**config.mk**
```make
export PLATFORM = asap7
export DESIGN_NAME = rx_lane_word_packer
export DESIGN_NICKNAME = d
export VERILOG_FILES = /design/src/rtl/rx_lane_word_packer.sv
export SDC_FILE = /design/constraint.sdc
export NUM_CORES = 1
export LEC_CHECK = 0
export ABC_AREA = 1
export BUFFER_PORTS_ARGS = -buffer_cell BUFx2_ASAP7_75t_R
export CAP_MARGIN = 20
export CORE_MARGIN = 1.2
export CORE_UTILIZATION = 55
export CORNER = TC
export DETAILED_ROUTE_END_ITERATION = 16
export HOLD_SLACK_MARGIN = 15.0
export PLACE_DENSITY = 0.75
export SETUP_SLACK_MARGIN = 10.0
export SYNTH_ARGS = -nofsm -noshare
export SYNTH_HDL_FRONTEND = slang
export SYNTH_SLANG_ARGS = --single-unit
```
**constraint.sdc**
```tcl
# times in ps, capacitances in fF
create_clock -name WCLK -period 470 [get_ports WCLK]
set_clock_uncertainty 10 [all_clocks]
set_input_delay 47 -clock WCLK [delete_from_list [all_inputs] [get_ports WCLK]]
set_output_delay 47 -clock WCLK [all_outputs]
set_load 10 [all_outputs]
```
**src/rtl/rx_lane_word_packer.sv**
```systemverilog
// Multi-lane 8b/10b word packer: per-lane byte-to-word assembly into small buffers,
// merged by a round-robin arbiter into one ready/valid output with per-lane error counters.

module rx_lane_sat_cnt #(
  parameter int CW = 8
) (
  input  logic          WCLK,
  input  logic          RESET,
  input  logic          clear,
  input  logic          inc,
  output logic [CW-1:0] cnt
);
  always_ff @(posedge WCLK) begin
    if (RESET || clear)        cnt <= '0;
    else if (inc && cnt != '1) cnt <= cnt + 1'b1;
  end
endmodule

module rx_lane_word_packer_lane #(
  parameter int BPW   = 3,
  parameter int WPF   = 2,
  parameter int DEPTH = 4,
  parameter int CW    = 8,
  localparam int DW   = 8*BPW+1
) (
  input  logic          WCLK,
  input  logic          RESET,
  input  logic          enable,
  input  logic          sym_valid,
  input  logic          sym_k,
  input  logic [7:0]    sym_data,
  input  logic          sym_err,
  input  logic          clear_cnt,
  input  logic          pop,
  output logic [DW-1:0] head,
  output logic          not_empty,
  output logic [CW-1:0] dec_cnt,
  output logic [CW-1:0] lost_cnt,
  output logic [CW-1:0] frame_cnt
);
  localparam int BW = (BPW > 1) ? $clog2(BPW) : 1;
  localparam int WW = (WPF > 1) ? $clog2(WPF) : 1;
  localparam int AW = $clog2(DEPTH);

  logic [BW-1:0]      byte_idx;
  logic [WW-1:0]      word_idx;
  logic [8*BPW-1:0]   word_sr, word_nxt;
  logic [DW-1:0]      mem [DEPTH];
  logic [AW:0]        wr_ptr, rd_ptr;
  logic               accept, is_data, last_byte, push, full, frame_abort;

  assign accept      = sym_valid & enable;
  assign is_data     = accept & ~sym_k;
  assign last_byte   = (byte_idx == BW'(BPW-1));
  assign push        = is_data & last_byte;
  // Newest byte enters at the bottom, so the first byte ends up most significant.
  assign word_nxt    = (8*BPW)'({word_sr, sym_data});
  assign full        = ((wr_ptr - rd_ptr) == (AW+1)'(DEPTH));
  assign not_empty   = (wr_ptr != rd_ptr);
  assign head        = mem[rd_ptr[AW-1:0]];
  assign frame_abort = accept & sym_k & ((byte_idx != '0) | (word_idx != '0));

  always_ff @(posedge WCLK) begin
    if (RESET) begin
      byte_idx <= '0;
      word_idx <= '0;
      word_sr  <= '0;
      wr_ptr   <= '0;
      rd_ptr   <= '0;
    end else begin
      if (!enable || (accept && sym_k)) begin
        byte_idx <= '0;
        word_idx <= '0;
      end else if (is_data) begin
        word_sr <= word_nxt;
        if (last_byte) begin
          byte_idx <= '0;
          word_idx <= (word_idx == WW'(WPF-1)) ? '0 : word_idx + 1'b1;
        end else begin
          byte_idx <= byte_idx + 1'b1;
        end
      end
      // Fullness is the pre-pop state: a push into a full buffer drops even on a pop cycle.
      if (push && !full) wr_ptr <= wr_ptr + 1'b1;
      if (pop)           rd_ptr <= rd_ptr + 1'b1;
    end
  end

  always_ff @(posedge WCLK) begin
    if (push && !full) mem[wr_ptr[AW-1:0]] <= {word_idx == '0, word_nxt};
  end

  rx_lane_sat_cnt #(.CW(CW)) u_dec (
    .WCLK(WCLK), .RESET(RESET), .clear(clear_cnt), .inc(accept & sym_err), .cnt(dec_cnt));
  rx_lane_sat_cnt #(.CW(CW)) u_lost (
    .WCLK(WCLK), .RESET(RESET), .clear(clear_cnt), .inc(push & full), .cnt(lost_cnt));
  rx_lane_sat_cnt #(.CW(CW)) u_frame (
    .WCLK(WCLK), .RESET(RESET), .clear(clear_cnt), .inc(frame_abort), .cnt(frame_cnt));
endmodule

module rx_lane_word_packer #(
  parameter int NUM_LANES       = 4,
  parameter int BYTES_PER_WORD  = 3,
  parameter int WORDS_PER_FRAME = 2,
  parameter int BUF_DEPTH       = 4,
  parameter int CNT_WIDTH       = 8,
  localparam int LW = (NUM_LANES > 1) ? $clog2(NUM_LANES) : 1
) (
  input  logic                           WCLK,
  input  logic                           RESET,
  input  logic [NUM_LANES-1:0]           ENABLE,
  input  logic [NUM_LANES-1:0]           SYM_VALID,
  input  logic [NUM_LANES-1:0]           SYM_K,
  input  logic [8*NUM_LANES-1:0]         SYM_DATA,
  input  logic [NUM_LANES-1:0]           SYM_ERR,
  input  logic                           CLEAR_CNT,
  output logic                           OUT_VALID,
  input  logic                           OUT_READY,
  output logic [8*BYTES_PER_WORD:0]      OUT_DATA,
  output logic [LW-1:0]                  OUT_LANE,
  output logic [CNT_WIDTH*NUM_LANES-1:0] DECODER_ERR_CNT,
  output logic [CNT_WIDTH*NUM_LANES-1:0] LOST_ERR_CNT,
  output logic [CNT_WIDTH*NUM_LANES-1:0] FRAME_ERR_CNT
);
  localparam int DW = 8*BYTES_PER_WORD+1;

  logic [NUM_LANES-1:0][DW-1:0] head;
  logic [NUM_LANES-1:0]         not_empty, pop;
  logic [LW-1:0]                last_gnt, gnt;
  logic                         gnt_vld, load;
  int                           rr_idx;

  for (genvar l = 0; l < NUM_LANES; l++) begin : g_lane
    rx_lane_word_packer_lane #(
      .BPW(BYTES_PER_WORD), .WPF(WORDS_PER_FRAME), .DEPTH(BUF_DEPTH), .CW(CNT_WIDTH)
    ) u_lane (
      .WCLK      (WCLK),
      .RESET     (RESET),
      .enable    (ENABLE[l]),
      .sym_valid (SYM_VALID[l]),
      .sym_k     (SYM_K[l]),
      .sym_data  (SYM_DATA[8*l +: 8]),
      .sym_err   (SYM_ERR[l]),
      .clear_cnt (CLEAR_CNT),
      .pop       (pop[l]),
      .head      (head[l]),
      .not_empty (not_empty[l]),
      .dec_cnt   (DECODER_ERR_CNT[CNT_WIDTH*l +: CNT_WIDTH]),
      .lost_cnt  (LOST_ERR_CNT[CNT_WIDTH*l +: CNT_WIDTH]),
      .frame_cnt (FRAME_ERR_CNT[CNT_WIDTH*l +: CNT_WIDTH])
    );
  end

  assign load = !OUT_VALID || OUT_READY;

  // Search starts one past the last grant, so every non-empty lane is reached within NUM_LANES grants.
  always_comb begin
    gnt_vld = 1'b0;
    gnt     = last_gnt;
    rr_idx  = 0;
    for (int i = 1; i <= NUM_LANES; i++) begin
      rr_idx = (int'(last_gnt) + i) % NUM_LANES;
      if (!gnt_vld && not_empty[LW'(rr_idx)]) begin
        gnt_vld = 1'b1;
        gnt     = LW'(rr_idx);
      end
    end
  end

  always_comb begin
    pop = '0;
    if (load && gnt_vld) pop[gnt] = 1'b1;
  end

  always_ff @(posedge WCLK) begin
    if (RESET) begin
      OUT_VALID <= 1'b0;
      OUT_DATA  <= '0;
      OUT_LANE  <= '0;
      last_gnt  <= LW'(NUM_LANES-1);
    end else if (load) begin
      OUT_VALID <= gnt_vld;
      if (gnt_vld) begin
        OUT_DATA <= head[gnt];
        OUT_LANE <= gnt;
        last_gnt <= gnt;
      end
    end
  end
endmodule

```
==> results of run 1 <==
## state kept, by name (all words and copies together) (netlist names), named ones only
name                       count
OUT_LANE                       2
OUT_VALID                      1
g_lane.u_lane.byte_idx         8
g_lane.u_lane.word_sr         64
last_gnt                       2
g_lane.u_lane.word_idx         4
g_lane.u_lane.wr_ptr          12
g_lane.u_lane.u_frame.cnt     32
g_lane.u_lane.rd_ptr          12
g_lane.u_lane.mem            400
g_lane.u_lane.u_lost.cnt      32
OUT_DATA                      25
g_lane.u_lane.u_dec.cnt       32
## path summary, 6_finish.rpt
path                                  startpoint                        endpoint  slack [ps]  cells after the start
setup / recovery                     last_gnt[1]                    OUT_DATA[23]          30                     10
hold / removal                       SYM_DATA[0]      g_lane[0].u_lane.mem[3][0]          21                      5
setup reg to reg                     last_gnt[1]                    OUT_DATA[23]          30                     10
hold reg to reg   g_lane[3].u_lane.u_lost.cnt[3]  g_lane[3].u_lane.u_lost.cnt[3]          44                      1
## what timing repair did
| action | 4_1_cts | 5_1_grt |
|---|---|---|
| gates cloned | 0 | 0 |
| pin swaps | 1 | 0 |
| resized for setup | 0 | 3 |
| endpoints found under the setup margin | 10 | 10 |
| setup buffers | 2 | 0 |
| hold buffers | 159 | 0 |
| endpoints found under the hold margin | 194 | 0 |
## per-stage QoR
step	cell area [um^2]	hold slack [ps]	worst slack [ps]	total power [W]	std cells
floorplan	423	41.4	79.8	0.00240	3313
global placement	432	42.6	10.2	0.00250	3569
detailed placement	432	43.5	0.472	0.00251	3569
CTS	460	16.4	12.2	0.00373	3793
global route	460	15.6	16.0	0.00380	3793
finish	460	21.4	30.1	0.00373	3793
## cell type report
class                   count  area, um^2
multi-input cells        2181         209
inverters                 277        12.2
clock inverters             7       0.554
clock buffers              56        15.2
well taps                 256        7.46
fillers                  3808         302
repair buffers            382        30.2
flip-flops and latches    634         185
## power by group
group          internal, W  switching (W)  total (W)
Clock             0.000685       0.000563    0.00125
Sequential         0.00169      0.0000411    0.00174
Combinational     0.000276       0.000468   0.000745
## logic make-up (layout without fill, tap and decap cells)
family          count (synthesis)  in the layout  share of synthesized area
compound gates               1274           1274                      0.297
xor+xnor                       33             33                     0.0128
buf+inv                       498            722                     0.0679
flops                         634            634                      0.437
simple gates                  874            874                      0.185
## layer usage
layer / track usage / up-vias / wire [um]
M2: 0.271 / 16000 / 3410
M5: 0.0175 / 2 / 181
M1: - / 11300 / -
M6: 0 / 0 / 0
M7: 0 / - / 0
M4: 0.0310 / 152 / 885
M3: 0.252 / 1439 / 4540
## Yosys cell counts (all sizes together) (52+ instances only)
| cell type | count |
|---|---|
| DFFHQN | 634 |
| OA21 | 397 |
| NOR2 | 271 |
| AO21 | 648 |
| INV | 277 |
| AOI21 | 122 |
| AND2 | 89 |
| NAND2 | 366 |
| AND3 | 95 |
| BUF | 221 |
| OAI21 | 52 |
## worst reg2reg max path, stage delays in order, from the launching register on
cell and delay (ps):
DFFHQNx2_ASAP7_75t_R 73, XNOR2x2_ASAP7_75t_R 48, INVx1_ASAP7_75t_R 32, AOI21x1_ASAP7_75t_R 22
NOR2x1_ASAP7_75t_R 25, NOR2x2_ASAP7_75t_R 23, OAI21x1_ASAP7_75t_R 22, BUFx10_ASAP7_75t_R 37
AOI22x1_ASAP7_75t_R 98, OAI21x1_ASAP7_75t_R 18, AOI21x1_ASAP7_75t_R 15
==> flow_metrics.env, run 1 <==
export IMPL_finalNetCount=3563
export IMPL_yosys_warnings=1
export IMPL_crit_path_leading_delay_family="compound AO/OA/AOI/OAI gates"
export IMPL_dr_pass1_iters=4
export IMPL_chipHeight_um=30.1
export IMPL_synthesis_instances=3313
export IMPL_asyncSetResetFlopFracSynth=0
export IMPL_finalCoreUtilization=0.604
export IMPL_most_frequent_cells_in_the_layout="AO21x1_ASAP7_75t_R (648), DFFHQNx1_ASAP7_75t_R (633), OA21x2_ASAP7_75t_R (397)"
export IMPL_cp_slowest_cell="DFFHQNx2_ASAP7_75t_R"
export IMPL_route_detailed_wl_per_inst_um=2.38
export IMPL_floorplan_initialDensity=0.555
export IMPL_avgViaCountPerCell=7.62
export IMPL_dominantRegCellSynth="DFFHQNx1_ASAP7_75t_R"
export IMPL_insertion_delay_ps=95
export IMPL_vdd_drop_max_mv=4.51
export IMPL_core_um2=761
export IMPL_die_area_um2=908
export IMPL_htree_num_levels=2
export IMPL_power_leakage_nw=470
export IMPL_wirelength_um=9020
export IMPL_start_kind="register"
export IMPL_timing_critical_path_slowest_cell_delay_ps=73
export IMPL_share_of_the_clock_period_used_by_the_worst_path_after_layout=0.936
export IMPL_dr_iter_0_viols=675
export IMPL_worst_hold_path_type="in2reg"
export IMPL_groute_usage_overall=0.118
export IMPL_cts_made_buffers=35
export IMPL_share_of_layout_cells_above_drive_strength_1=0.278
export IMPL_grt_pass1_vias=27200
export IMPL_ys_ff_latch=634
export IMPL_n_antenna_cell=0
export IMPL_finalHoldViolations=0
export IMPL_io_pins=176
export IMPL_crit_required_ps=537
export IMPL_cts_buffer_depth=3
export IMPL_worstPathCellList="XNOR2x2 -> INVx1 -> AOI21x1 -> NOR2x1 -> NOR2x2 -> OAI21x1 -> BUFx10 -> AOI22x1 -> OAI21x1 -> AOI21x1"
export IMPL_power_density_mw_per_mm2=8110
export IMPL_post_synth_top_area_cell="DFFHQNx1_ASAP7_75t_R"
export IMPL_worstPathBufferInverterCount=2
export IMPL_clock_tree_from_tritoncts="done"
export IMPL_cts_sinks=634
export IMPL_setup_repair_after_global_routing_missed_its_margin="no"
export IMPL_tightest_slew_ps=218
export IMPL_synth_cell_type_count=33
export IMPL_placementRows=102
export IMPL_crit_path_max_fanout=51
export IMPL_outcome="finished clean"
export IMPL_place_port_buffers=175
export IMPL_timing_slew_headroom=0.319
export IMPL_pin_count_of_the_biggest_net_entering_global_routing=69
export IMPL_setup_viol_count_final=0
export IMPL_critPathKind="reg2reg"
export IMPL_synth_yosys_seq_area_share=0.437
export IMPL_setup_worst_path_end_class="register"
export IMPL_weighted_congestion_reported_at_the_end_of_routability_driven_placement=0.569
export IMPL_final_min_clock_period_ps=440
export IMPL_timing_max_transition_violations_final=0
export IMPL_synth_area_leaders="DFFHQNx1_ASAP7_75t_R (44%), AO21x1_ASAP7_75t_R (13%), OA21x2_ASAP7_75t_R (9.6%), NAND2x1_ASAP7_75t_R (7.5%), NOR2x1_ASAP7_75t_R (5.6%)"
export IMPL_synth_top_cell_area_share=0.437
export IMPL_cts_clock_pin_slew_for_the_worst_setup_and_hold_paths_ps=18
export IMPL_die_width_um=30.1
export IMPL_setup_tns_final_ps=0
export IMPL_max_freq_mhz=2270
export IMPL_clock_tree_root_cell="BUFx8_ASAP7_75t_R"
export IMPL_mostFrequentLayoutCell="AO21x1_ASAP7_75t_R"
export IMPL_postSynthAreaPerCell_um2=0.128
export IMPL_route_antenna_remaining_nets=0
export IMPL_grt_overflow_total=0
export IMPL_routed_via_count=28900
export IMPL_drc=0
export IMPL_place_detailed_hpwl_um=5900
export IMPL_grt_pass1_wl_um=14000
export IMPL_cp_arrival_ps=507
export IMPL_postSynthNetCount=3365
export IMPL_area_of_the_mapped_netlist_um2=423
export IMPL_syn_to_final_growth_pct=8.73
export IMPL_maxCapViolations=0
Note: power is estimated with default switching activity, not from simulation.
==> inputs of run 2 (changes only) <==
--- a/config.mk
+++ b/config.mk
@@ -14,7 +14,7 @@
 export DETAILED_ROUTE_END_ITERATION = 16
 export HOLD_SLACK_MARGIN = 15.0
 export PLACE_DENSITY = 0.75
-export SETUP_SLACK_MARGIN = 10.0
+export SETUP_SLACK_MARGIN = 40.0
 export SYNTH_ARGS = -nofsm -noshare
 export SYNTH_HDL_FRONTEND = slang
 export SYNTH_SLANG_ARGS = --single-unit
==> constraint.sdc (replaced) <==
# times in ps, capacitances in fF
create_clock -name WCLK -period 480 [get_ports WCLK]
set_clock_uncertainty 10 [all_clocks]
set_input_delay 48 -clock WCLK [delete_from_list [all_inputs] [get_ports WCLK]]
set_output_delay 48 -clock WCLK [all_outputs]
set_load 10 [all_outputs]
==> run 2 against run 1 <==
Against the previous run: sequential cell count stayed put; global-route usage rose by 0.13 points; register-to-register slack improved by 6 ps; die area stayed put; non-clock buffer count increased by 2; total power decreased by 1.9%; first-iteration DRC count shrank 11%.
==> flow_metrics.env, run 2 (same netlist as run 1, synthesis figures left out) <==
export IMPL_power_leakage_nw=470
export IMPL_clock_tree_root_cell="BUFx8_ASAP7_75t_R"
export IMPL_n_antenna_cell=0
export IMPL_setup_viol_count_final=0
export IMPL_grt_pass1_wl_um=14100
export IMPL_drc=0
export IMPL_cp_arrival_ps=510
export IMPL_share_of_layout_cells_above_drive_strength_1=0.280
export IMPL_number_of_flip_flops_in_the_largest_register=400
export IMPL_worstReg2RegEnd="OUT_DATA[7]"
export IMPL_post_dp_cell_area_um2=432
export IMPL_reg2regPathDepth=11
export IMPL_grt_overflow_total=0
export IMPL_pin_count_of_the_biggest_net_entering_global_routing=52
export IMPL_floorplan_initialDensity=0.555
export IMPL_cts_clock_pin_slew_for_the_worst_setup_and_hold_paths_ps=21
export IMPL_fillerInstances=3779
export IMPL_share_of_the_clock_period_used_by_the_worst_path_after_layout=0.925
export IMPL_clock_tree_from_tritoncts="done"
export IMPL_route_antenna_remaining_nets=0
export IMPL_chipHeight_um=30.1
export IMPL_grt_pass1_vias=27100
export IMPL_startpoint_of_the_lowest_slack_register_to_register_path="g_lane[3].u_lane.rd_ptr[1]"
export IMPL_outcome="finished clean"
export IMPL_core_um2=761
export IMPL_start_kind="register"
export IMPL_crit_required_ps=546
export IMPL_power_density_mw_per_mm2=7950
export IMPL_die_width_um=30.1
export IMPL_timing_max_transition_violations_final=0
export IMPL_avgViaCountPerCell=7.73
export IMPL_die_area_um2=908
export IMPL_syn_to_final_growth_pct=8.77
export IMPL_hold_path_end="g_lane[1].u_lane.u_dec.cnt[0]"
export IMPL_tightest_slew_ps=233
export IMPL_cts_sinks=634
export IMPL_timing_slew_headroom=0.272
export IMPL_worst_hold_path_type="in2reg"
export IMPL_setup_repair_after_global_routing_missed_its_margin="no"
export IMPL_weighted_congestion_reported_at_the_end_of_routability_driven_placement=0.574
export IMPL_setup_worst_path_end_class="register"
export IMPL_io_pins=176
export IMPL_finalNetCount=3566
export IMPL_groute_usage_overall=0.119
export IMPL_wirelength_um=9060
export IMPL_most_frequent_cells_in_the_layout="AO21x1_ASAP7_75t_R (648), DFFHQNx1_ASAP7_75t_R (627), OA21x2_ASAP7_75t_R (397)"
export IMPL_critPathKind="reg2reg"
export IMPL_place_detailed_hpwl_um=5940
export IMPL_hold_depth=4
export IMPL_dr_iter_0_viols=604
export IMPL_cts_made_buffers=36
export IMPL_placementRows=102
export IMPL_htree_num_levels=2
export IMPL_insertion_delay_ps=94
export IMPL_place_port_buffers=175
export IMPL_mostFrequentLayoutCell="AO21x1_ASAP7_75t_R"
export IMPL_crit_path_max_fanout=51
export IMPL_r2r_setup_slack_ps=36
export IMPL_dr_pass1_iters=6
export IMPL_finalHoldViolations=0
export IMPL_postLayoutCellArea_um2=460
export IMPL_route_detailed_wl_per_inst_um=2.39
export IMPL_cts_buffer_depth=3
export IMPL_placed_cells=3572
export IMPL_maxCapViolations=0
export IMPL_finalCoreUtilization=0.604
export IMPL_vdd_drop_max_mv=4.21
export IMPL_fin_cells=3792
export IMPL_max_freq_mhz=2250
export IMPL_setup_tns_final_ps=0
export IMPL_worstHoldStart="SYM_ERR[1]"
export IMPL_routed_via_count=29300
export IMPL_final_min_clock_period_ps=444
-- run 2: cell types whose count changed in the layout (fill, tap and decap cells not counted), sizes merged --
cell  previous run  this run
BUF            438       441
INV            284       280
-- run 2: how the worst max path moves through the flow --
stage | startpoint | end | slack, ps | cells after the start
3_5_place_dp | last_gnt[1] | g_lane[3].u_lane.rd_ptr[0] | 11 | 10
4_1_cts | last_gnt[1] | register | 41 | 11
2_1_floorplan | last_gnt[1] | OUT_DATA[16] | 90 | 12
6_report | g_lane[3].u_lane.rd_ptr[1] | OUT_DATA[7] | 36 | 11
5_1_grt | g_lane[0].u_lane.rd_ptr[1] | g_lane[1].u_lane.rd_ptr[1] | 41 | 12
3_3_place_gp | last_gnt[1] | g_lane[1].u_lane.rd_ptr[0] | 18 | 10
-- run 2: metrics by stage --
step                power [W]  setup slack [ps]  hold slack (ps)
finish                0.00366              36.0             20.1
global placement      0.00245              17.9             42.7
detailed placement    0.00245              10.8             43.2
CTS                   0.00365              40.9             15.4
global route          0.00373              41.0             15.9
floorplan             0.00235              89.8             41.4
-- run 2: layout make-up --
cell class / count / area, um^2 / area share
Multi-Input combinational cell: 2181 / 209 / 0.455
Sequential cell: 634 / 185 / 0.402
Tap cell: 256 / 7.46 / 0.0162
Inverter: 277 / 12.2 / 0.0266
Clock buffer: 57 / 15.4 / 0.0335
Clock inverter: 3 / 0.292 / 0.000634
Timing Repair Buffer: 384 / 30.3 / 0.0659
-- run 2: critical path, cell delays in order (launching register included) --
cell                  delay (ps)
DFFHQNx1_ASAP7_75t_R          76
XNOR2x2_ASAP7_75t_R           44
NAND2x1_ASAP7_75t_R           22
OAI21x1_ASAP7_75t_R           15
AOI21x1_ASAP7_75t_R           16
NOR2x1_ASAP7_75t_R            23
NOR2x2_ASAP7_75t_R            22
OAI21x1_ASAP7_75t_R           21
BUFx10_ASAP7_75t_R            38
AOI22x1_ASAP7_75t_R           52
OAI21x1_ASAP7_75t_R           18
AOI21x1_ASAP7_75t_R           14
-- run 2: repair_timing --
action                                 in CTS  in global routing
setup endpoints to repair                  16                 31
endpoints found under the hold margin     208                  0
setup buffers                               5                  0
hold buffers                              155                  0
gates resized for setup                     4                  8
pin swaps                                   2                  0
-- run 2: layer usage --
metal  wire length [um]  vias to the layer above  global-route usage
M3                 4520                     1643               0.252
M5                  190                        0              0.0180
M1                    -                    11300                   -
M6                    0                        0                   0
M4                  973                      140              0.0307
M2                 3380                    16200               0.278
M7                    0                        -                   0
-- run 2: where the power goes --
group	leakage (nW)	internal, W	switching, W
registers	137	0.00166	0.0000384
logic	309	0.000272	0.000462
clock network	24.2	0.000678	0.000546
==> inputs of run 3 (changes only) <==
--- a/config.mk
+++ b/config.mk
@@ -11,6 +11,7 @@
 export CORE_MARGIN = 1.2
 export CORE_UTILIZATION = 55
 export CORNER = TC
+export CTS_BUF_LIST = BUFx4_ASAP7_75t_R BUFx8_ASAP7_75t_R BUFx16f_ASAP7_75t_R
 export DETAILED_ROUTE_END_ITERATION = 16
 export HOLD_SLACK_MARGIN = 15.0
 export PLACE_DENSITY = 0.75
@@ -18,3 +19,4 @@
 export SYNTH_ARGS = -nofsm -noshare
 export SYNTH_HDL_FRONTEND = slang
 export SYNTH_SLANG_ARGS = --single-unit
+export TNS_END_PERCENT = 100
==> run 3 against run 2 <==
Against the previous run: largest power group unchanged; count of clock-buffer cells in the layout shrank 3; largest cell class unchanged; critical endpoint unchanged; hold slack gained 0.73 ps; non-clock buffer count shrank 1; utilization shrank 0.099 points; global-route usage is essentially flat; sequential power is essentially flat; critical path type unchanged.
==> flow_metrics.env, run 3 (same netlist as run 1, synthesis figures left out) <==
export IMPL_setup_repair_after_global_routing_missed_its_margin="no"
export IMPL_dr_pass1_iters=4
export IMPL_dr_wl_m3_um=4520
export IMPL_critPathKind="reg2reg"
export IMPL_final_min_clock_period_ps=440
export IMPL_wl_m2_um=3380
export IMPL_wirelength_um=9060
export IMPL_syn_to_final_growth_pct=8.59
export IMPL_number_of_flip_flops_in_the_largest_register=400
export IMPL_final_hold_worst_slack_ps=20.8
export IMPL_io_pins=176
export IMPL_finalNetCount=3565
export IMPL_place_port_buffers=175
export IMPL_avgViaCountPerCell=7.71
export IMPL_outcome="finished clean"
export IMPL_htree_num_levels=2
export IMPL_setup_worst_path_end_class="register"
export IMPL_route_antenna_remaining_nets=0
export IMPL_placementRows=102
export IMPL_n_antenna_cell=0
export IMPL_crit_path_leading_delay_family="compound AO/OA/AOI/OAI gates"
export IMPL_crit_required_ps=545
export IMPL_cp_arrival_ps=505
export IMPL_worst_hold_path_type="in2reg"
export IMPL_weighted_congestion_reported_at_the_end_of_routability_driven_placement=0.574
export IMPL_routed_via_count=29200
export IMPL_cts_made_buffers=36
export IMPL_finalHoldViolations=0
export IMPL_drc=0
export IMPL_pin_count_of_the_biggest_net_entering_global_routing=52
export IMPL_clock_tree_from_tritoncts="done"
export IMPL_die_width_um=30.1
export IMPL_route_detailed_wl_per_inst_um=2.39
export IMPL_cts_sinks=634
export IMPL_floorplan_initialDensity=0.555
export IMPL_setup_tns_final_ps=0
export IMPL_most_frequent_cells_in_the_layout="AO21x1_ASAP7_75t_R (648), DFFHQNx1_ASAP7_75t_R (627), OA21x2_ASAP7_75t_R (397)"
export IMPL_worstPathCellList="XNOR2x2 -> NAND2x1 -> OAI21x1 -> AOI21x1 -> NOR2x1 -> NOR2x2 -> OAI21x1 -> BUFx10 -> AOI22x1 -> OAI21x1 -> AOI21x1"
export IMPL_setup_viol_count_final=0
export IMPL_clock_tree_root_cell="BUFx8_ASAP7_75t_R"
export IMPL_share_of_the_clock_period_used_by_the_worst_path_after_layout=0.916
export IMPL_grt_pass1_vias=27100
export IMPL_chipHeight_um=30.1
export IMPL_max_freq_mhz=2270
export IMPL_core_um2=761
export IMPL_cts_buffer_depth=3
export IMPL_timing_max_transition_violations_final=0
export IMPL_grt_overflow_total=0
export IMPL_grt_pass1_wl_um=14100
export IMPL_worstPathBufferInverterCount=1
export IMPL_power_density_mw_per_mm2=7870
export IMPL_vdd_drop_max_mv=4.21
export IMPL_place_detailed_hpwl_um=5940
export IMPL_groute_usage_overall=0.119
export IMPL_power_leakage_nw=469
export IMPL_cell_seen_most_often_among_critical_path_stages="OAI21x1_ASAP7_75t_R"
export IMPL_fillerInstances=3782
export IMPL_insertion_delay_ps=94
export IMPL_share_of_layout_cells_above_drive_strength_1=0.280
export IMPL_tightest_slew_ps=229
export IMPL_cts_clock_pin_slew_for_the_worst_setup_and_hold_paths_ps=17
export IMPL_crit_path_max_fanout=51
export IMPL_dr_wl_m4_um=963
export IMPL_timing_slew_headroom=0.285
export IMPL_dr_iter_0_viols=557
export IMPL_start_kind="register"
export IMPL_timing_critical_path_slowest_cell_delay_ps=74
export IMPL_cp_slowest_cell="DFFHQNx1_ASAP7_75t_R"
export IMPL_die_area_um2=908
export IMPL_maxCapViolations=0
export IMPL_mostFrequentLayoutCell="AO21x1_ASAP7_75t_R"
==> run 3: worst reg2reg max path, stage by stage, from the launching register on <==
cell and delay (ps):
DFFHQNx1_ASAP7_75t_R 74, XNOR2x2_ASAP7_75t_R 44, NAND2x1_ASAP7_75t_R 23, OAI21x1_ASAP7_75t_R 15, AOI21x1_ASAP7_75t_R 17, NOR2x1_ASAP7_75t_R 23
NOR2x2_ASAP7_75t_R 22, OAI21x1_ASAP7_75t_R 22, BUFx10_ASAP7_75t_R 38, AOI22x1_ASAP7_75t_R 101, OAI21x1_ASAP7_75t_R 19, AOI21x1_ASAP7_75t_R 14
==> run 3: what timing repair did <==
| action | in CTS | in global routing |
|---|---|---|
| pin swaps | 2 | 0 |
| endpoints found under the setup margin | 16 | 29 |
| hold endpoints to repair | 208 | 0 |
| gates resized for setup | 4 | 8 |
| setup buffers | 4 | 0 |
| hold buffers | 155 | 0 |
==> run 3: path summary, 6_finish.rpt <==
path / slack (ps) / startpoint / cells after the start / end
setup / recovery: 40 / g_lane[1].u_lane.rd_ptr[1] / 11 / OUT_DATA[7]
hold / removal: 21 / SYM_ERR[1] / 4 / g_lane[1].u_lane.u_dec.cnt[0]
setup reg to reg: 40 / g_lane[1].u_lane.rd_ptr[1] / 11 / OUT_DATA[7]
hold reg to reg: 43 / g_lane[1].u_lane.u_lost.cnt[3] / 1 / g_lane[1].u_lane.u_lost.cnt[3]
==> run 3: metrics by stage <==
| stage | cells | total power [W] | setup WS, ps | instance area, um^2 | util |
|---|---|---|---|---|---|
| 4_1_cts | 3791 | 0.00361 | 40.3 | 459 | 0.603 |
| 3_3_place_gp | 3572 | 0.00245 | 17.9 | 432 | 0.568 |
| 5_1_grt | 3791 | 0.00369 | 40.6 | 459 | 0.603 |
| 2_1_floorplan | 3313 | 0.00235 | 89.8 | 423 | - |
| 3_5_place_dp | 3572 | 0.00245 | 10.8 | 432 | 0.568 |
| 6_report | 3791 | 0.00361 | 40.2 | 459 | 0.603 |
==> run 3: cell type report <==
cell class                      instances  area [um^2]  share of cell area
Clock buffer                           54         14.6              0.0317
Tap cell                              256         7.46              0.0163
Inverter                              277         12.2              0.0266
Sequential cell                       634          185               0.403
Multi-Input combinational cell       2181          209               0.456
Clock inverter                          6        0.467             0.00102
Timing Repair Buffer                  383         30.2              0.0658
==> run 3: per-layer routing <==
metal | track usage | part of all wire
M7 | 0 | 0
M6 | 0 | 0
M5 | 0.0182 | 0.021
M4 | 0.0307 | 0.11
M3 | 0.251 | 0.50
M2 | 0.278 | 0.37
==> run 3: where the power goes <==
group	total (W)	internal (W)	switching [W]	leakage, nW
combinational	0.000732	0.000270	0.000461	309
clock	0.00118	0.000639	0.000544	23.1
sequential	0.00170	0.00166	0.0000383	137
total	0.00361	0.00257	0.00104	469
